$ cat config.mk
export PLATFORM = asap7
export DESIGN_NAME = ansi_decoder_flat
export DESIGN_NICKNAME = d
export VERILOG_FILES = /design/src/rtl/ansi_pkg.sv /design/src/rtl/ansi_decoder_if.sv /design/src/rtl/ansi_param_acc.sv /design/src/rtl/ansi_decoder.sv /design/src/flat_wrapper.sv
export SDC_FILE = /design/constraint.sdc
export NUM_CORES = 1
export LEC_CHECK = 0
export BUFFER_PORTS_ARGS = -buffer_cell BUFx2_ASAP7_75t_R
export CORE_MARGIN = 1
export CORE_UTILIZATION = 45
export CORNER = BC
export CTS_CLUSTER_DIAMETER = 50
export DETAILED_ROUTE_END_ITERATION = 10
export PLACE_DENSITY_LB_ADDON = 0.15
export SLEW_MARGIN = 20
export SYNTH_ARGS = -nofsm -noshare
export SYNTH_HDL_FRONTEND = slang
export SYNTH_SLANG_ARGS = --single-unit
$ cat constraint.sdc
# times in ps, capacitances in fF
create_clock -name clk -period 662 [get_ports clk]
set_input_delay 198.6 -clock clk [delete_from_list [all_inputs] [get_ports clk]]
set_output_delay 198.6 -clock clk [all_outputs]
set_load 5 [all_outputs]
$ cat src/rtl/ansi_pkg.sv
// ansi_pkg: shared definitions for the ANSI/VT100 receive-path decoder.
//   - cmd_e   : decoded command codes presented on o_cmd
//   - state_e : parser states
//   - CH_*    : control/introducer byte values
//   - default_one(): "0 or missing parameter means 1" rule for cursor commands
package ansi_pkg;

    typedef enum logic [3:0] {
        CMD_PUTC = 4'd0,
        CMD_CR   = 4'd1,
        CMD_LF   = 4'd2,
        CMD_BS   = 4'd3,
        CMD_TAB  = 4'd4,
        CMD_BEL  = 4'd5,
        CMD_CUU  = 4'd6,
        CMD_CUD  = 4'd7,
        CMD_CUF  = 4'd8,
        CMD_CUB  = 4'd9,
        CMD_CUP  = 4'd10,
        CMD_ED   = 4'd11,
        CMD_EL   = 4'd12,
        CMD_RIS  = 4'd13
    } cmd_e;

    typedef enum logic [1:0] {
        ST_GROUND = 2'd0,
        ST_ESC    = 2'd1,
        ST_CSI    = 2'd2
    } state_e;

    localparam logic [7:0] CH_ESC = 8'h1B;
    localparam logic [7:0] CH_CSI = 8'h5B; // '['
    localparam logic [7:0] CH_CAN = 8'h18;
    localparam logic [7:0] CH_SUB = 8'h1A;

    function automatic logic [7:0] default_one(input logic [7:0] v, input logic seen);
        return (!seen || v == 8'd0) ? 8'd1 : v;
    endfunction

endpackage

$ cat src/rtl/ansi_decoder_if.sv
// ansi_decoder_if: byte-in / command-out bundle of the ANSI decoder.
//   i_byte, i_byte_v            : received byte and its one-cycle strobe
//   o_cmd, o_char, o_arg0/1     : decoded command payload
//   o_cmd_v, o_err              : one-cycle command / error strobes
// slave modport is the decoder side, master modport the byte source / consumer.
interface ansi_decoder_if;
    logic [7:0] i_byte;
    logic       i_byte_v;
    logic [3:0] o_cmd;
    logic [7:0] o_char;
    logic [7:0] o_arg0;
    logic [7:0] o_arg1;
    logic       o_cmd_v;
    logic       o_err;

    modport slave (
        input  i_byte, i_byte_v,
        output o_cmd, o_char, o_arg0, o_arg1, o_cmd_v, o_err
    );

    modport master (
        output i_byte, i_byte_v,
        input  o_cmd, o_char, o_arg0, o_arg1, o_cmd_v, o_err
    );
endinterface

$ cat src/rtl/ansi_param_acc.sv
// ansi_param_acc: saturating decimal accumulator for one CSI parameter.
//   clk, rst_n : clock, async active-low reset
//   clr        : zero the value and the seen flag
//   dv, digit  : append one decimal digit (0..9)
//   value      : accumulated value, clamped at PARAM_MAX
//   seen       : at least one digit received since clr
module ansi_param_acc #(
    parameter int unsigned PARAM_MAX = 255
) (
    input  logic       clk,
    input  logic       rst_n,
    input  logic       clr,
    input  logic       dv,
    input  logic [3:0] digit,
    output logic [7:0] value,
    output logic       seen
);

    logic [7:0]  value_q, value_d;
    logic        seen_q, seen_d;
    logic [11:0] next_wide;

    always_comb begin
        value_d = value_q;
        seen_d  = seen_q;
        // 255*10+9 fits in 12 bits, so the clamp sees the true product
        next_wide = 12'(value_q) * 12'd10 + 12'(digit);
        if (clr) begin
            value_d = '0;
            seen_d  = 1'b0;
        end else if (dv) begin
            seen_d  = 1'b1;
            value_d = (next_wide > 12'(PARAM_MAX)) ? 8'(PARAM_MAX) : next_wide[7:0];
        end
    end

    always_ff @(posedge clk or negedge rst_n) begin
        if (!rst_n) begin
            value_q <= '0;
            seen_q  <= 1'b0;
        end else begin
            value_q <= value_d;
            seen_q  <= seen_d;
        end
    end

    assign value = value_q;
    assign seen  = seen_q;

endmodule

$ cat src/rtl/ansi_decoder.sv
// ansi_decoder: parses a VT100/ANSI subset from the uart_rx byte stream into
// one command per completed sequence for termbuffer.
//   clk, rst_n : 12 MHz clock, async active-low reset
//   bus        : ansi_decoder_if.slave (byte in, registered command/error out)
// A partial ESC/CSI sequence idle for TIMEOUT_CLKS clocks is dropped with o_err.
module ansi_decoder
    import ansi_pkg::*;
#(
    parameter int unsigned TIMEOUT_CLKS = 1200000,
    parameter int unsigned PARAM_MAX    = 255
) (
    input  logic           clk,
    input  logic           rst_n,
    ansi_decoder_if.slave  bus
);

    localparam int unsigned TW = $clog2(TIMEOUT_CLKS);
    localparam logic [TW-1:0] TMO_LAST = TW'(TIMEOUT_CLKS - 1);

    state_e        state_q, state_d;
    logic [TW-1:0] timer_q, timer_d;
    logic [1:0]    idx_q, idx_d;
    logic [3:0]    cmd_q, cmd_d;
    logic [7:0]    char_q, char_d;
    logic [7:0]    arg0_q, arg0_d;
    logic [7:0]    arg1_q, arg1_d;
    logic          cmd_v_q, cmd_v_d;
    logic          err_q, err_d;

    logic       acc_clr, acc_dv0, acc_dv1;
    logic [7:0] p0, p1;
    logic       seen0, seen1;

    // payload staged by the parser, committed only when emit is set
    logic       emit;
    cmd_e       emit_cmd;
    logic [7:0] emit_char, emit_a0, emit_a1;

    logic [7:0] b;
    logic       is_digit;

    assign b        = bus.i_byte;
    assign is_digit = (b >= 8'h30) && (b <= 8'h39);

    ansi_param_acc #(.PARAM_MAX(PARAM_MAX)) u_acc0 (
        .clk(clk), .rst_n(rst_n), .clr(acc_clr), .dv(acc_dv0),
        .digit(b[3:0]), .value(p0), .seen(seen0)
    );

    ansi_param_acc #(.PARAM_MAX(PARAM_MAX)) u_acc1 (
        .clk(clk), .rst_n(rst_n), .clr(acc_clr), .dv(acc_dv1),
        .digit(b[3:0]), .value(p1), .seen(seen1)
    );

    always_comb begin
        state_d   = state_q;
        timer_d   = timer_q;
        idx_d     = idx_q;
        cmd_d     = cmd_q;
        char_d    = char_q;
        arg0_d    = arg0_q;
        arg1_d    = arg1_q;
        cmd_v_d   = 1'b0;
        err_d     = 1'b0;
        acc_clr   = 1'b0;
        acc_dv0   = 1'b0;
        acc_dv1   = 1'b0;
        emit      = 1'b0;
        emit_cmd  = CMD_PUTC;
        emit_char = '0;
        emit_a0   = '0;
        emit_a1   = '0;

        if (bus.i_byte_v) begin
            // a byte always wins over a coincident timer expiry
            timer_d = '0;
            unique case (state_q)
                ST_GROUND: begin
                    if (b >= 8'h20 && b <= 8'h7E) begin
                        emit      = 1'b1;
                        emit_cmd  = CMD_PUTC;
                        emit_char = b;
                    end else begin
                        case (b)
                            8'h0D:  begin emit = 1'b1; emit_cmd = CMD_CR;  end
                            8'h0A:  begin emit = 1'b1; emit_cmd = CMD_LF;  end
                            8'h08:  begin emit = 1'b1; emit_cmd = CMD_BS;  end
                            8'h09:  begin emit = 1'b1; emit_cmd = CMD_TAB; end
                            8'h07:  begin emit = 1'b1; emit_cmd = CMD_BEL; end
                            CH_ESC: state_d = ST_ESC;
                            default: ;
                        endcase
                    end
                end
                ST_ESC: begin
                    if (b == CH_CSI) begin
                        state_d = ST_CSI;
                        acc_clr = 1'b1;
                        idx_d   = '0;
                    end else if (b == 8'h63) begin // 'c'
                        emit     = 1'b1;
                        emit_cmd = CMD_RIS;
                        state_d  = ST_GROUND;
                    end else if (b != CH_ESC) begin
                        err_d   = 1'b1;
                        state_d = ST_GROUND;
                    end
                end
                ST_CSI: begin
                    if (is_digit) begin
                        // idx 2 means third-or-later parameter: parsed, discarded
                        acc_dv0 = (idx_q == 2'd0);
                        acc_dv1 = (idx_q == 2'd1);
                    end else if (b == 8'h3B) begin // ';'
                        if (idx_q != 2'd2) idx_d = idx_q + 2'd1;
                    end else if (b == CH_ESC) begin
                        state_d = ST_ESC;
                    end else if (b == CH_CAN || b == CH_SUB) begin
                        state_d = ST_GROUND;
                    end else if (b >= 8'h40 && b <= 8'h7E) begin
                        state_d = ST_GROUND;
                        case (b)
                            8'h41: begin emit = 1'b1; emit_cmd = CMD_CUU; emit_a0 = default_one(p0, seen0); end
                            8'h42: begin emit = 1'b1; emit_cmd = CMD_CUD; emit_a0 = default_one(p0, seen0); end
                            8'h43: begin emit = 1'b1; emit_cmd = CMD_CUF; emit_a0 = default_one(p0, seen0); end
                            8'h44: begin emit = 1'b1; emit_cmd = CMD_CUB; emit_a0 = default_one(p0, seen0); end
                            8'h48, 8'h66: begin
                                emit     = 1'b1;
                                emit_cmd = CMD_CUP;
                                emit_a0  = default_one(p0, seen0);
                                emit_a1  = default_one(p1, seen1);
                            end
                            8'h4A, 8'h4B: begin
                                if (p0 > 8'd2) begin
                                    err_d = 1'b1;
                                end else begin
                                    emit     = 1'b1;
                                    emit_cmd = (b == 8'h4A) ? CMD_ED : CMD_EL;
                                    emit_a0  = seen0 ? p0 : 8'd0;
                                end
                            end
                            default: err_d = 1'b1;
                        endcase
                    end else begin
                        err_d   = 1'b1;
                        state_d = ST_GROUND;
                    end
                end
                default: state_d = ST_GROUND;
            endcase
        end else if (state_q == ST_GROUND) begin
            timer_d = '0;
        end else if (timer_q == TMO_LAST) begin
            timer_d = '0;
            err_d   = 1'b1;
            state_d = ST_GROUND;
        end else begin
            timer_d = timer_q + TW'(1);
        end

        if (emit) begin
            cmd_v_d = 1'b1;
            cmd_d   = emit_cmd;
            char_d  = emit_char;
            arg0_d  = emit_a0;
            arg1_d  = emit_a1;
        end
    end

    always_ff @(posedge clk or negedge rst_n) begin
        if (!rst_n) begin
            state_q <= ST_GROUND;
            timer_q <= '0;
            idx_q   <= '0;
            cmd_q   <= '0;
            char_q  <= '0;
            arg0_q  <= '0;
            arg1_q  <= '0;
            cmd_v_q <= 1'b0;
            err_q   <= 1'b0;
        end else begin
            state_q <= state_d;
            timer_q <= timer_d;
            idx_q   <= idx_d;
            cmd_q   <= cmd_d;
            char_q  <= char_d;
            arg0_q  <= arg0_d;
            arg1_q  <= arg1_d;
            cmd_v_q <= cmd_v_d;
            err_q   <= err_d;
        end
    end

    assign bus.o_cmd   = cmd_q;
    assign bus.o_char  = char_q;
    assign bus.o_arg0  = arg0_q;
    assign bus.o_arg1  = arg1_q;
    assign bus.o_cmd_v = cmd_v_q;
    assign bus.o_err   = err_q;

endmodule

$ cat src/flat_wrapper.sv
// flat-port wrapper written by rule: the top's interface ports become plain ports
module ansi_decoder_flat import ansi_pkg::*;
#(
    parameter int unsigned TIMEOUT_CLKS = 1200000,
    parameter int unsigned PARAM_MAX    = 255
)
  (clk, rst_n, bus_i_byte, bus_i_byte_v, bus_o_cmd, bus_o_char, bus_o_arg0, bus_o_arg1, bus_o_cmd_v, bus_o_err);
  ansi_decoder_if bus_i ();
  input  logic clk;
  input  logic rst_n;
  input wire logic [$bits(bus_i.i_byte)-1:0] bus_i_byte;
  input wire logic [$bits(bus_i.i_byte_v)-1:0] bus_i_byte_v;
  output wire logic [$bits(bus_i.o_cmd)-1:0] bus_o_cmd;
  output wire logic [$bits(bus_i.o_char)-1:0] bus_o_char;
  output wire logic [$bits(bus_i.o_arg0)-1:0] bus_o_arg0;
  output wire logic [$bits(bus_i.o_arg1)-1:0] bus_o_arg1;
  output wire logic [$bits(bus_i.o_cmd_v)-1:0] bus_o_cmd_v;
  output wire logic [$bits(bus_i.o_err)-1:0] bus_o_err;
  assign bus_i.i_byte = bus_i_byte;
  assign bus_i.i_byte_v = bus_i_byte_v;
  assign bus_o_cmd = bus_i.o_cmd;
  assign bus_o_char = bus_i.o_char;
  assign bus_o_arg0 = bus_i.o_arg0;
  assign bus_o_arg1 = bus_i.o_arg1;
  assign bus_o_cmd_v = bus_i.o_cmd_v;
  assign bus_o_err = bus_i.o_err;
  ansi_decoder #(.TIMEOUT_CLKS(TIMEOUT_CLKS), .PARAM_MAX(PARAM_MAX)) u_core (.clk(clk), .rst_n(rst_n), .bus(bus_i));
endmodule
$ cat asap7_excerpts/config.mk
# From asap7/config.mk (excerpt)
# A value set with ?= is a default, which the design's own settings replace.
export DONT_USE_CELLS          = *x1p*_ASAP7* *xp*_ASAP7*
export DONT_USE_CELLS          += SDF* ICG*
export IO_PLACER_H             ?= M4
export IO_PLACER_V             ?= M5
export MIN_ROUTING_LAYER       ?= M2
export MIN_CLK_ROUTING_LAYER   ?= M4
export MAX_ROUTING_LAYER       ?= M7
$ cat asap7_excerpts/tech.lef
# From asap7/lef/asap7_tech_1x_201209.lef (excerpt)
LAYER M2
  TYPE ROUTING ;
  DIRECTION HORIZONTAL ;
  WIDTH 0.018 ;
  PITCH 0.045 0.036 ;
END M2
LAYER M3
  TYPE ROUTING ;
  DIRECTION VERTICAL ;
  PITCH 0.036 ;
  WIDTH 0.018 ;
END M3
LAYER M4
  TYPE ROUTING ;
  DIRECTION HORIZONTAL ;
  PITCH 0.048 ;
  WIDTH 0.024 ;
END M4
LAYER M5
  TYPE ROUTING ;
  DIRECTION VERTICAL ;
  PITCH 0.048 ;
  WIDTH 0.024 ;
END M5
LAYER M6
  TYPE ROUTING ;
  DIRECTION HORIZONTAL ;
  PITCH 0.064 ;
  WIDTH 0.032 ;
END M6
LAYER M7
  TYPE ROUTING ;
  DIRECTION VERTICAL ;
  PITCH 0.064 ;
  WIDTH 0.032 ;
  TYPE ROUTING ;
  DIRECTION VERTICAL ;
END M7
# From asap7/lef/asap7sc7p5t_28_R_1x_220121a.lef (excerpt)
SITE asap7sc7p5t
  CLASS CORE ;
  SIZE 0.054 BY 0.270 ;
END asap7sc7p5t
$ cat asap7_excerpts/setRC.tcl
# From asap7/setRC.tcl (excerpt)
# Resistance in kohm and capacitance in fF, per um of wire. Final timing uses extracted values instead.
set_layer_rc -layer M2 -resistance 4.62311E-02 -capacitance 1.84542E-01
set_layer_rc -layer M3 -resistance 3.63251E-02 -capacitance 1.53955E-01
set_layer_rc -layer M4 -resistance 2.03083E-02 -capacitance 1.89434E-01
set_layer_rc -layer M5 -resistance 1.93005E-02 -capacitance 1.71593E-01
set_layer_rc -layer M6 -resistance 1.18619E-02 -capacitance 1.76146E-01
set_layer_rc -layer M7 -resistance 1.25311E-02 -capacitance 1.47030E-01
set_wire_rc -signal -resistance 3.23151E-02 -capacitance 1.73323E-01
set_wire_rc -clock -resistance 5.13971E-02 -capacitance 1.44549E-01
$ cat asap7_excerpts/cells.lib
/* Parts of the Liberty data used for synthesis and timing (excerpt, values as in the source).
   Cells: for some kinds of gate, the type with the most total area after synthesis of the first
   run. It also covers part of the worst setup path after layout of the first run. Some of that
   path's arcs have their delay table, with only the index points near the path's slews and loads.
   Where several tables fit an arc's edges, the slowest sets its delay; tables that set no delay on
   this path are left out. All files have the units and conditions of the first. Other cells,
   attributes and tables are omitted. */
/* asap7/lib/NLDM/asap7sc7p5t_AO_RVT_FF_nldm_211120.lib.gz */
library (asap7sc7p5t_AO_RVT_FF_nldm_211120) {
  delay_model : table_lookup;
  capacitive_load_unit (1,ff);
  leakage_power_unit : "1pW";
  time_unit : "1ps";
  voltage_unit : "1V";
  input_threshold_pct_fall : 50;
  input_threshold_pct_rise : 50;
  nom_temperature : 0;
  nom_voltage : 0.77;
  output_threshold_pct_fall : 50;
  output_threshold_pct_rise : 50;
  slew_lower_threshold_pct_fall : 10;
  slew_lower_threshold_pct_rise : 10;
  slew_upper_threshold_pct_fall : 90;
  slew_upper_threshold_pct_rise : 90;
  operating_conditions (PVT_0P77V_0C) {
    process : 1;
    temperature : 0;
    voltage : 0.77;
  }
  lu_table_template (delay_template_7x7_x1) {
    variable_1 : input_net_transition;
    variable_2 : total_output_net_capacitance;
  }
  cell (AO211x2_ASAP7_75t_R) {
    area : 0.23328;
    pin (Y) {
      direction : output;
      function : "(A1 * A2) + (B) + (C)";
      timing () {
        related_pin : "B";
        timing_sense : positive_unate;
        timing_type : combinational;
        when : "(A1 * !A2 * !C)";
        cell_rise (delay_template_7x7_x1) {
          index_1 ("5, 10, 20");
          index_2 ("1.44, 2.88, 5.76");
          values ( \
            "17.3594, 19.9126, 24.2706", \
            "18.7675, 21.3153, 25.663", \
            "21.8675, 24.4026, 28.7498" \
          );
        }
      }
    }
    pin (A1) {
      direction : input;
      capacitance : 0.99904;
    }
    pin (A2) {
      direction : input;
      capacitance : 0.946684;
    }
    pin (B) {
      direction : input;
      capacitance : 0.903784;
    }
    pin (C) {
      direction : input;
      capacitance : 0.944065;
    }
  }
}
/* asap7/lib/NLDM/asap7sc7p5t_INVBUF_RVT_FF_nldm_220122.lib.gz */
library (asap7sc7p5t_INVBUF_RVT_FF_nldm_211120) {
  lu_table_template (delay_template_7x7_x1) {
    variable_1 : input_net_transition;
    variable_2 : total_output_net_capacitance;
  }
  cell (BUFx2_ASAP7_75t_R) {
    area : 0.0729;
    pin (Y) {
      direction : output;
      function : "A";
      timing () {
        related_pin : "A";
        timing_sense : positive_unate;
        timing_type : combinational;
        cell_fall (delay_template_7x7_x1) {
          index_1 ("5, 10");
          index_2 ("11.52, 23.04");
          values ( \
            "26.363, 39.8217", \
            "27.9712, 41.4448" \
          );
        }
      }
    }
    pin (A) {
      direction : input;
      capacitance : 0.577042;
    }
  }
  cell (INVx1_ASAP7_75t_R) {
    area : 0.04374;
    leakage_power () {
      value : 32.6162;
    }
    pin (Y) {
      direction : output;
      function : "!A";
      timing () {
        related_pin : "A";
        timing_sense : negative_unate;
        timing_type : combinational;
        cell_rise (delay_template_7x7_x1) {
          index_1 ("40, 80");
          index_2 ("5.76, 11.52");
          values ( \
            "30.6086, 45.8807", \
            "41.2033, 59.6935" \
          );
        }
      }
    }
    pin (A) {
      direction : input;
      capacitance : 0.683716;
    }
  }
}
/* asap7/lib/NLDM/asap7sc7p5t_SIMPLE_RVT_FF_nldm_211120.lib.gz */
library (asap7sc7p5t_SIMPLE_RVT_FF_nldm_250407) {
  lu_table_template (delay_template_7x7) {
    variable_1 : input_net_transition;
    variable_2 : total_output_net_capacitance;
  }
  cell (AND3x1_ASAP7_75t_R) {
    area : 0.08748;
    cell_leakage_power : 64.4823;
    leakage_power () {
      value : 64.4823;
    }
    pin (Y) {
      direction : output;
      function : "(A * B * C)";
    }
    pin (A) {
      direction : input;
      capacitance : 0.653322;
    }
    pin (B) {
      direction : input;
      capacitance : 0.612447;
    }
    pin (C) {
      direction : input;
      capacitance : 0.645417;
    }
  }
  cell (AND4x1_ASAP7_75t_R) {
    area : 0.10206;
    pin (Y) {
      direction : output;
      function : "(A * B * C * D)";
      timing () {
        related_pin : "D";
        timing_sense : positive_unate;
        timing_type : combinational;
        cell_rise (delay_template_7x7) {
          index_1 ("5, 10, 20, 40");
          index_2 ("1.44, 2.88, 5.76");
          values ( \
            "24.4278, 29.2699, 37.665", \
            "25.022, 29.858, 38.2563", \
            "26.0617, 30.894, 39.2961", \
            "27.5692, 32.4811, 40.9674" \
          );
        }
      }
    }
    pin (A) {
      direction : input;
      capacitance : 0.65759;
    }
    pin (B) {
      direction : input;
      capacitance : 0.613859;
    }
    pin (C) {
      direction : input;
      capacitance : 0.612111;
    }
    pin (D) {
      direction : input;
      capacitance : 0.630056;
    }
  }
  cell (NAND2x1_ASAP7_75t_R) {
    area : 0.08748;
    pin (Y) {
      direction : output;
      function : "(!A) + (!B)";
      timing () {
        related_pin : "B";
        timing_sense : negative_unate;
        timing_type : combinational;
        cell_fall (delay_template_7x7) {
          index_1 ("10, 20, 40, 80");
          index_2 ("11.52, 23.04, 46.08");
          values ( \
            "28.5445, 51.6913, 98.0291", \
            "31.6101, 54.7895, 101.113", \
            "37.7962, 60.9974, 107.375", \
            "48.427, 73.4517, 119.847" \
          );
        }
      }
    }
    pin (A) {
      direction : input;
      capacitance : 1.07898;
    }
    pin (B) {
      direction : input;
      capacitance : 1.08055;
    }
  }
}
/* asap7/lib/NLDM/asap7sc7p5t_SEQ_RVT_FF_nldm_220123.lib */
library (asap7sc7p5t_SEQ_RVT_FF_nldm_220123) {
  cell (DFFASRHQNx1_ASAP7_75t_R) {
    area : 0.37908;
    leakage_power () {
      value : 190.671;
    }
    pin (QN) {
      direction : output;
      function : "IQN";
    }
    pin (CLK) {
      direction : input;
      capacitance : 0.503152;
    }
    pin (D) {
      direction : input;
      capacitance : 0.623429;
    }
    pin (RESETN) {
      direction : input;
      capacitance : 0.802909;
    }
    pin (SETN) {
      direction : input;
      capacitance : 1.16446;
    }
    ff (IQN,IQNN) {
      clear : "!SETN";
      clocked_on : "CLK";
      next_state : "!D";
      preset : "!RESETN";
    }
  }
}
# The excerpt's cells in the synthesized netlist of the first run
[synth_cell_usage]
columns = ["lib_cell", "n", "total_area_um2"]
rows = [
  ["DFFASRHQNx1", 72, 27.294],
  ["INVx1", 75, 3.280],
  ["AND3x1", 36, 3.149],
  ["BUFx2", 41, 2.989],
  ["NAND2x1", 26, 2.274],
  ["AND4x1", 15, 1.531],
  ["AO211x2", 2, 0.467],
  ["other types (38)", 306, 35.050],
  ["total", 573, 76.035],
]

# Worst setup path after layout of the first run, arc by arc
# Loads are pin plus wire capacitance. Wire resistance can move a delay away from a plain table lookup.
[layout_launch]
path_kind = "input port to flip-flop"
port_arrival_ps = 198.6
[layout_path_arcs]
columns = ["lib_cell", "arc", "edges", "input_wire_delay_ps", "input_transition_ps", "fanout", "output_load_fF", "cell_delay_ps"]
rows = [
  ["BUFx2", "A->Y", "fall->fall", 0.0, 0.1, 19, 20.23, 31.9],
  ["INVx1", "A->Y", "fall->rise", 3.8, 59.5, 9, 8.14, 42.2],
  ["AND5x1", "A->Y", "rise->rise", 1.3, 61.6, 2, 1.24, 36.9],
  ["AND4x1", "D->Y", "rise->rise", 0.0, 15.7, 4, 3.63, 32.5],
  ["AO32x1", "B1->Y", "rise->rise", 0.3, 28.9, 2, 2.18, 27.9],
  ["AO211x2", "B->Y", "rise->rise", 0.3, 19.0, 4, 5.05, 27.1],
  ["NAND2x1", "B->Y", "rise->fall", 0.3, 20.8, 13, 11.73, 31.7],
  ["INVx2", "A->Y", "fall->rise", 1.0, 61.3, 16, 24.09, 47.6],
  ["OAI22x1", "A2->Y", "rise->fall", 12.3, 95.2, 1, 0.69, 16.4],
]
[layout_path_end]
arrival_time_ps = 512.2
required_ps = 701.7
setup_slack_ps = 189.4

==> results of run 1 <==
[final cells by class]
class / instances / share of cell area [%]
tie: 73 / 3.84
tap: 94 / 3.29
inverter: 76 / 4.01
timing repair buffer: 39 / 3.42
clock inverter: 5 / 0.561
sequential: 72 / 32.8
clock buffer: 11 / 1.47
multi-input combinational: 380 / 50.6
[cell families after synthesis]
logic type,after synthesis
AND/OR/NAND/NOR,193
AO/OA/AOI/OAI,148
XOR/XNOR,29
buffers and inverters,119
other,2
flip-flops,72
adder cells (fa/ha/maj),10
[registers in the layout, indices dropped and copies added, names as in the netlist]
register / flops
u_core.timer_q: 21
u_core.bus.o_arg0: 8
u_core.bus.o_arg1: 8
u_core.u_acc0.value: 8
u_core.u_acc1.value: 8
u_core.bus.o_char: 7
u_core.bus.o_cmd: 4
u_core.idx_q: 2
u_core.state_q: 2
u_core.bus.o_cmd_v: 1
u_core.bus.o_err: 1
u_core.u_acc0.seen: 1
u_core.u_acc1.seen: 1
[power breakdown]
group	internal, W	total (W)	switching (W)	leakage [nW]
registers	0.000139	0.000159	0.0000206	7.81
logic	0.0000736	0.000171	0.0000976	35.1
clock network	0.0000499	0.000115	0.0000651	1.32
[cells in the final DEF (no fill, tap or decap), drive strengths merged, types with 12 or more instances in the layout]
master,count
OAI21,24
NAND2,26
AOI21,12
OA21,22
AND3,37
AND2,23
TIEHI,72
OR2,12
AND4,15
DFFASRHQN,72
XNOR2,18
INV,81
BUF,50
NOR2,27
OAI22,16
OR3,24
AO21,33
[through the flow]
| stage | hold WS (ps) | std cells |
|---|---|---|
| finish | 38.7 | 750 |
| global route | 39.6 | 750 |
| CTS | 39.2 | 750 |
| detailed placement | 39.1 | 734 |
| global placement | 38.8 | 734 |
| floorplan | 37.2 | 644 |
[routing by layer]
layer | wire [um] | track usage [%]
M7 | 0 | 0
M6 | 0 | 0
M5 | 27 | 1.87
M4 | 129 | 2.46
M3 | 738 | 16.3
M2 | 568 | 18.9
[worst reg2reg max path: stages, from the launching register on]
cell and delay (ps):
DFFASRHQNx1 84, AND3x1 29, OA211x2 31, AO33x2 33, AO211x2 19, AO211x2 23
NAND2x1 40, INVx2 48, OAI22x1 32
[final timing paths]
path,startpoint,depth (start not counted),end
hold / removal,u_core.bus.o_arg1[6]$_DFFE_PN0P_,1,u_core.bus.o_arg1[6]$_DFFE_PN0P_
setup / recovery,bus_i_byte[3],9,u_core.bus.o_arg1[3]$_DFFE_PN0P_
max in group asynchronous,rst_n,1,u_core.bus.o_arg0[6]$_DFFE_PN0P_
hold reg to reg,u_core.bus.o_arg1[6]$_DFFE_PN0P_,1,u_core.bus.o_arg1[6]$_DFFE_PN0P_
setup reg to reg,u_core.u_acc0.value[3]$_DFFE_PN0P_,8,u_core.bus.o_arg1[3]$_DFFE_PN0P_
min in group asynchronous,rst_n,1,u_core.timer_q[16]$_DFF_PN0_
==> impl_metrics.env, run 1 <==
export IMPL_grt_pass1_wl_mm=2.41
export IMPL_die_w_um=15.0
export IMPL_placedInstanceArea_um2=81.5
export IMPL_final_util_pct=50.6
export IMPL_cp_start_kind="input port"
export IMPL_first_pass_iters=4
export IMPL_yosys_top_cells_count="INVx1, DFFASRHQNx1, BUFx2"
export IMPL_cts_sinks=72
export IMPL_cts_tree="done"
export IMPL_synth_area_leaders="DFFASRHQNx1, INVx1, AND3x1"
export IMPL_worstPathCellList="BUFx2, INVx1, AND5x1, AND4x1, AO32x1, AO211x2, NAND2x1, INVx2, OAI22x1"
export IMPL_ys_types=45
export IMPL_ir_drop_v=0.00149
export IMPL_die_area_um2=225
export IMPL_place_congestion=0.550
export IMPL_maxCapViolations=0
export IMPL_finalNetCount=668
export IMPL_synthAdderAreaFrac_pct=2.30
export IMPL_post_cts_resized=0
export IMPL_synth_compound_area_share_pct=23.2
export IMPL_cp_required_ps=702
export IMPL_cts_setup_buffers=0
export IMPL_viasPerCell=7.32
export IMPL_tightest_slew_ps=235
export IMPL_drt_iter0_drc=181
export IMPL_start_util_pct=46.2
export IMPL_gr_total_overflow=0
export IMPL_crit_path_end_kind="flip-flop"
export IMPL_post_place_ws_ps=144
export IMPL_power_density_nw_per_um2=5350
export IMPL_path_buf_inv=3
export IMPL_finalClockSkew_ps=4.07
export IMPL_relSlewSlack_pct=26.5
export IMPL_layout_worst_path_cycle_share_pct=71.4
export IMPL_rows=47
export IMPL_area_growth_pct=9.45
export IMPL_die_h_um=15.0
export IMPL_io_pins=41
export IMPL_core_area_um2=164
export IMPL_h_tree_depth=3
export IMPL_wl_per_cell_um=1.95
export IMPL_fmax_ghz=2.12
export IMPL_dp_hpwl_mm=1.07
export IMPL_cp_slowest_cell="INVx2"
export IMPL_cts_clk_slew_worst_paths_ps=18
export IMPL_cts_root_buffer="BUFx4"
export IMPL_synth_most_common_cell="INVx1"
export IMPL_synth_top_area_cell="DFFASRHQNx1"
export IMPL_postRouteAntennaNets=0
export IMPL_cp_top_family="buffers and inverters"
export IMPL_cp_slowest_stage_delay_ps=48
export IMPL_slew_viol_final=0
export IMPL_async_reset_ff_share_pct=100
export IMPL_antennaDiodeCount=0
export IMPL_fillCellCount=870
export IMPL_status="finished, final reports clean"
export IMPL_crit_type="in2reg"
export IMPL_cp_data_arrival_time_ps=512
export IMPL_grt_usage_pct=8.11
export IMPL_synth_seq_cells=72
export IMPL_rsz0062_at_grt="no"
export IMPL_yosys_area_top_type_share_pct=35.9
export IMPL_design_area_um2=83.2
export IMPL_syn_inst=573
export IMPL_finalSetupTns_ps=0
export IMPL_fin_ws_ps=189
export IMPL_hold_viol_final=0
export IMPL_drive_above_1_share_pct=25.8
export IMPL_crit_fanout=19
export IMPL_synth_xor_area_share_pct=6.12
export IMPL_netlist_area_um2=76.0
export IMPL_clock_latency_ps=49
export IMPL_multi_input_area_um2=42.1
export IMPL_hold_buffers=0
export IMPL_cts_path_max_buffers=2
export IMPL_portBuffers=39
export IMPL_routed_wirelength_mm=1.46
export IMPL_regArea_um2=27.3
export IMPL_hold_class="reg2reg"
export IMPL_avgSynthCellArea_um2=0.133
export IMPL_synthSimpleGateAreaFrac_pct=23.8
export IMPL_drc_errors=0
export IMPL_seq_area_frac_synth_pct=35.9
export IMPL_synthFlopType="DFFASRHQNx1"
export IMPL_r2r_slack_ps=307
export IMPL_min_period_ps=473
export IMPL_total_power_w=0.000445
export IMPL_synth_comb_area_leader="simple AND/OR/NAND/NOR gates"
export IMPL_yosys_warnings=1
export IMPL_vias=5488
export IMPL_grt_pass1_vias=5015
export IMPL_grt_max_degree=73
export IMPL_cts_inserted_buffers=9
export IMPL_leakage_nw=44.2
export IMPL_setup_violations=0
No activity file was read; power rests on OpenSTA's default activity.
==> inputs of run 2 (changes only) <==
==> constraint.sdc (replaced) <==
# times in ps, capacitances in fF
create_clock -name clk -period 440 [get_ports clk]
set_input_delay 132 -clock clk [delete_from_list [all_inputs] [get_ports clk]]
set_output_delay 132 -clock clk [all_outputs]
set_load 5 [all_outputs]
==> impl_metrics.env, run 2 (same netlist as run 1, synthesis figures left out) <==
export IMPL_crit_type="in2reg"
export IMPL_core_area_um2=164
export IMPL_antennaDiodeCount=0
export IMPL_rsz0062_at_grt="no"
export IMPL_hold_class="reg2reg"
export IMPL_grt_usage_pct=8.15
export IMPL_wl_m4_um=109
export IMPL_io_pins=41
export IMPL_cp_slowest_stage_delay_ps=34
export IMPL_wl_m2_um=603
export IMPL_status="finished, final reports clean"
export IMPL_portBuffers=39
export IMPL_cts_clk_slew_worst_paths_ps=17
export IMPL_sw_frac_of_total_pct=39.2
export IMPL_crit_fanout=17
export IMPL_relSlewSlack_pct=66.5
export IMPL_maxCapViolations=0
export IMPL_cts_setup_buffers=0
export IMPL_min_period_ps=344
export IMPL_die_w_um=15.0
export IMPL_cp_common_cell="AND3x1"
export IMPL_dr_wl_m3_um=737
export IMPL_area_growth_pct=10.9
export IMPL_grt_pass1_vias=4980
export IMPL_leakage_nw=45.3
export IMPL_cts_sinks=72
export IMPL_final_common_cell="INVx1"
export IMPL_cp_data_arrival_time_ps=375
export IMPL_place_congestion=0.534
export IMPL_wl_per_cell_um=1.95
export IMPL_top_register="u_core.timer_q"
export IMPL_cp_slowest_cell="AND3x1"
export IMPL_post_cts_resized=0
export IMPL_drt_iter0_drc=124
export IMPL_worstPathCellList="BUFx2, AND3x1, AND3x1, AOI21x1, AO32x1, AO211x2, NAND2x1, INVx2, OAI22x1"
export IMPL_vias=5497
export IMPL_power_frac_clock_pct=27.2
export IMPL_crit_path_end_kind="flip-flop"
export IMPL_die_h_um=15.0
export IMPL_hold_slack_ps=38.8
export IMPL_power_switching_w=0.000270
export IMPL_finalClockSkew_ps=5.20
export IMPL_slew_viol_final=0
export IMPL_p_comb_share_pct=38.0
export IMPL_clock_latency_ps=49
export IMPL_h_tree_depth=3
export IMPL_fmax_ghz=2.91
export IMPL_hold_viol_final=0
export IMPL_first_pass_iters=4
export IMPL_power_frac_seq_pct=34.8
export IMPL_die_area_um2=225
export IMPL_largest_reg_flops=21
export IMPL_cts_path_max_buffers=2
export IMPL_routed_wirelength_mm=1.48
export IMPL_rows=47
export IMPL_grt_pass1_wl_mm=2.42
export IMPL_cts_tree="done"
export IMPL_final_cell_mix="INVx1, DFFASRHQNx1, TIEHIx1"
export IMPL_cp_required_ps=471
export IMPL_cp_start_kind="input port"
export IMPL_ir_drop_v=0.00227
export IMPL_finalSetupTns_ps=0
export IMPL_fin_cells=755
export IMPL_internal_power_w=0.000418
export IMPL_setup_violations=0
export IMPL_dp_hpwl_mm=1.08
export IMPL_gr_total_overflow=0
export IMPL_drive_above_1_share_pct=26.3
export IMPL_placedInstanceArea_um2=81.8
export IMPL_grt_max_degree=73
export IMPL_power_density_nw_per_um2=8160
export IMPL_cts_inserted_buffers=9
export IMPL_cts_root_buffer="BUFx4"
export IMPL_drc_errors=0
export IMPL_viasPerCell=7.28
export IMPL_layout_worst_path_cycle_share_pct=78.1
export IMPL_hold_buffers=0
export IMPL_start_util_pct=46.2
export IMPL_fillCellCount=869
export IMPL_dp_cells=737
export IMPL_design_area_um2=84.3
export IMPL_tightest_slew_ps=107
export IMPL_postRouteAntennaNets=0
export IMPL_final_util_pct=51.3
export IMPL_finalNetCount=673
## run 2: cell count changes in the layout (fill, tap and decap cells not counted), sizes merged
cell  change
INV       -2
BUF       +7
## run 2: path summary, 6_finish.rpt
path,depth (start not counted),endpoint,slack [ps],start
min reg2reg,1,u_core.bus.o_arg1[0]$_DFFE_PN0P_,39,u_core.bus.o_arg1[0]$_DFFE_PN0P_
max in group asynchronous,3,u_core.u_acc0.value[7]$_DFFE_PN0P_,274,rst_n
min in group asynchronous,1,u_core.timer_q[16]$_DFF_PN0_,87,rst_n
min,1,u_core.bus.o_arg1[0]$_DFFE_PN0P_,39,u_core.bus.o_arg1[0]$_DFFE_PN0P_
max,9,u_core.bus.o_arg1[1]$_DFFE_PN0P_,96,bus_i_byte[1]
max reg2reg,7,u_core.timer_q[19]$_DFF_PN0_,111,u_core.timer_q[0]$_DFF_PN0_
## run 2: per-layer routing
| layer | track usage (%) | vias to the layer above | part of all wire [%] |
|---|---|---|---|
| M7 | 0 | - | 0 |
| M6 | 0 | 0 | 0 |
| M5 | 1.95 | 0 | 1.7 |
| M4 | 2.38 | 30 | 7.4 |
| M3 | 15.9 | 270 | 50 |
| M2 | 19.5 | 3130 | 41 |
| M1 | - | 2067 | - |
## run 2: area by class of cell
class | count | area, um^2 | share of cell area, %
Clock buffer | 13 | 1.63 | 1.94
Clock inverter | 3 | 0.262 | 0.311
Inverter | 76 | 3.34 | 3.96
Multi-Input combinational cell | 380 | 42.1 | 49.9
Sequential cell | 72 | 27.3 | 32.4
Tap cell | 94 | 2.74 | 3.25
Tie cell | 73 | 3.19 | 3.79
Timing Repair Buffer | 44 | 3.75 | 4.44
## run 2: power by group through the flow
| stage | clock network (W) | registers, W | logic, W |
|---|---|---|---|
| 2_1_floorplan | 0 | 0.000229 | 0.000231 |
| 3_3_place_gp | 0 | 0.000245 | 0.000258 |
| 3_5_place_dp | 0 | 0.000245 | 0.000260 |
| 4_1_cts | 0.000190 | 0.000240 | 0.000260 |
| 5_1_grt | 0.000198 | 0.000241 | 0.000273 |
| 6_report | 0.000187 | 0.000239 | 0.000261 |
## run 2: critical path, delay by kind of cell
family | cells | cell delay (ps)
compound gates | 4 | 87
buf+inv | 2 | 64
simple gates | 3 | 76
## run 2: through the flow
stage               power, W  worst slack (ps)
global placement    0.000503              54.4
floorplan           0.000461              67.4
global route        0.000713              91.6
detailed placement  0.000505              51.7
finish              0.000688              96.3
CTS                 0.000690               102
==> inputs of run 3 (changes only) <==
==> constraint.sdc (replaced) <==
# times in ps, capacitances in fF
create_clock -name clk -period 278 [get_ports clk]
set_input_delay 83.4 -clock clk [delete_from_list [all_inputs] [get_ports clk]]
set_output_delay 83.4 -clock clk [all_outputs]
set_load 5 [all_outputs]
==> impl_metrics.env, run 3 (same netlist as run 1, synthesis figures left out) <==
export IMPL_cts_inserted_buffers=9
export IMPL_postRouteAntennaNets=0
export IMPL_cp_required_ps=314
export IMPL_h_tree_depth=3
export IMPL_routed_wirelength_mm=1.56
export IMPL_start_util_pct=46.2
export IMPL_first_pass_iters=4
export IMPL_final_cell_mix="BUFx3, DFFASRHQNx1, TIEHIx1"
export IMPL_setup_violations=0
export IMPL_drive_above_1_share_pct=35.2
export IMPL_cp_start_kind="flip-flop"
export IMPL_r2r_end="u_core.u_acc0.value[2]$_DFFE_PN0P_"
export IMPL_dp_hpwl_mm=1.22
export IMPL_die_h_um=15.0
export IMPL_rsz0062_at_grt="no"
export IMPL_grt_pass1_wl_mm=2.50
export IMPL_io_pins=41
export IMPL_post_cts_resized=0
export IMPL_core_area_um2=164
export IMPL_tightest_slew_ps=98.7
export IMPL_power_density_nw_per_um2=12300
export IMPL_r2r_start="u_core.u_acc0.value[0]$_DFFE_PN0P_"
export IMPL_worstPathCellList="NOR2x1, FAx1, XNOR2x2, XNOR2x2, OR3x1, AO31x2, OA211x2, AO21x1, OAI21x1"
export IMPL_cp_slowest_cell="DFFASRHQNx1"
export IMPL_cp_common_cell="XNOR2x2"
export IMPL_gr_total_overflow=0
export IMPL_area_growth_pct=20.7
export IMPL_cts_path_max_buffers=2
export IMPL_rows=47
export IMPL_design_area_um2=91.8
export IMPL_viasPerCell=6.93
export IMPL_grt_usage_pct=8.58
export IMPL_placedInstanceArea_um2=89.7
export IMPL_place_congestion=0.567
export IMPL_leakage_nw=54.4
export IMPL_hold_path_depth=1
export IMPL_cts_setup_buffers=0
export IMPL_drt_iter0_drc=125
export IMPL_vias=5794
export IMPL_final_common_cell="BUFx3"
export IMPL_fmax_ghz=3.81
export IMPL_relSlewSlack_pct=69.1
export IMPL_clock_latency_ps=48
export IMPL_hold_viol_final=0
export IMPL_finalNetCount=754
export IMPL_crit_path_end_kind="flip-flop"
export IMPL_crit_fanout=6
export IMPL_r2r_slack_ps=16
export IMPL_maxCapViolations=0
export IMPL_cp_slowest_stage_delay_ps=55
export IMPL_min_from="u_core.bus.o_arg1[0]$_DFFE_PN0P_"
export IMPL_portBuffers=39
export IMPL_hold_class="reg2reg"
export IMPL_cts_tree="done"
export IMPL_hold_buffers=0
export IMPL_layout_worst_path_cycle_share_pct=94.3
export IMPL_status="finished, final reports clean"
export IMPL_r2r_cells=9
export IMPL_grt_pass1_vias=5253
export IMPL_ir_drop_v=0.00274
export IMPL_finalClockSkew_ps=3.54
export IMPL_hold_path_end="u_core.bus.o_arg1[0]$_DFFE_PN0P_"
export IMPL_die_area_um2=225
export IMPL_cts_clk_slew_worst_paths_ps=18
export IMPL_drc_errors=0
export IMPL_cts_sinks=72
export IMPL_crit_type="reg2reg"
export IMPL_slew_viol_final=0
export IMPL_wl_per_cell_um=1.86
export IMPL_die_w_um=15.0
export IMPL_grt_max_degree=56
export IMPL_antennaDiodeCount=0
export IMPL_finalSetupTns_ps=0
export IMPL_cts_root_buffer="BUFx4"
export IMPL_top_register="u_core.timer_q"
export IMPL_largest_reg_flops=21
export IMPL_min_period_ps=262
export IMPL_cp_data_arrival_time_ps=298
==> run 3: cell count changes in the layout (fill, tap and decap cells not counted), moves of 3 or more <==
cell	previous run	this run
BUFx2	40	43
BUFx3	3	77
BUFx6f	0	9
INVx1	75	71
==> run 3: worst max-delay path by stage <==
stage          slack, ps  cells past startpoint                               start                                  to
6_report              16                      9  u_core.u_acc0.value[0]$_DFFE_PN0P_  u_core.u_acc0.value[2]$_DFFE_PN0P_
3_3_place_gp         -11                      9                       bus_i_byte[6]    u_core.bus.o_arg1[0]$_DFFE_PN0P_
5_1_grt                8                     10  u_core.u_acc0.value[0]$_DFFE_PN0P_  u_core.u_acc0.value[2]$_DFFE_PN0P_
2_1_floorplan        -21                      8         u_core.timer_q[0]$_DFF_PN0_        u_core.timer_q[19]$_DFF_PN0_
4_1_cts                6                      9  u_core.u_acc0.value[0]$_DFFE_PN0P_  u_core.u_acc0.value[0]$_DFFE_PN0P_
3_5_place_dp         -13                     10                       bus_i_byte[1]    u_core.bus.o_arg1[6]$_DFFE_PN0P_
==> run 3: area by class of cell <==
| type | count | area (um^2) |
|---|---|---|
| inverters | 76 | 3.46 |
| clock buffers | 15 | 1.68 |
| clock inverters | 1 | 0.102 |
| tie cells | 73 | 3.19 |
| flip-flops and latches | 72 | 27.3 |
| well taps | 94 | 2.74 |
| fillers | 908 | 72.7 |
| repair buffers | 125 | 10.9 |
| multi-input cells | 380 | 42.4 |
==> run 3: routing by layer <==
metal  GRT usage (%)  vias up  routed length, um
M1                 -     2228                  -
M2              20.5     3220                595
M3              17.1      299                782
M4              1.56       47                139
M5              2.76        0                 42
M6                 0        0                  0
M7                 0        -                  0
==> run 3: critical path, delay by kind of cell (launching register included) <==
family                     cells  cell delay (ps)
DFF                            1               55
AOI/OAI and AO/OA              4               76
adders and majority gates      1               20
xor gates and xnor gates       2               52
and+or+nand+nor                2               45
==> run 3: report_power, final <==
| group | total (W) | internal, W | switching (W) |
|---|---|---|---|
| clock network | 0.000281 | 0.000146 | 0.000135 |
| registers | 0.000360 | 0.000330 | 0.0000296 |
| logic | 0.000487 | 0.000220 | 0.000266 |
| total | 0.00113 | 0.000697 | 0.000431 |
==> run 3: through the flow <==
step                      std cells  setup slack (ps)  power (W)  utilization [%]  hold WS (ps)
after global routing            836              8.36    0.00117             55.8          38.5
after detailed placement        817             -12.8   0.000853             54.6          38.3
after CTS                       833              5.91    0.00113             55.6          38.9
after floorplan                 644             -21.2   0.000741                -          36.2
final                           836              15.8    0.00113             55.8          38.5
after global placement          817             -10.6   0.000847             54.6          38.2
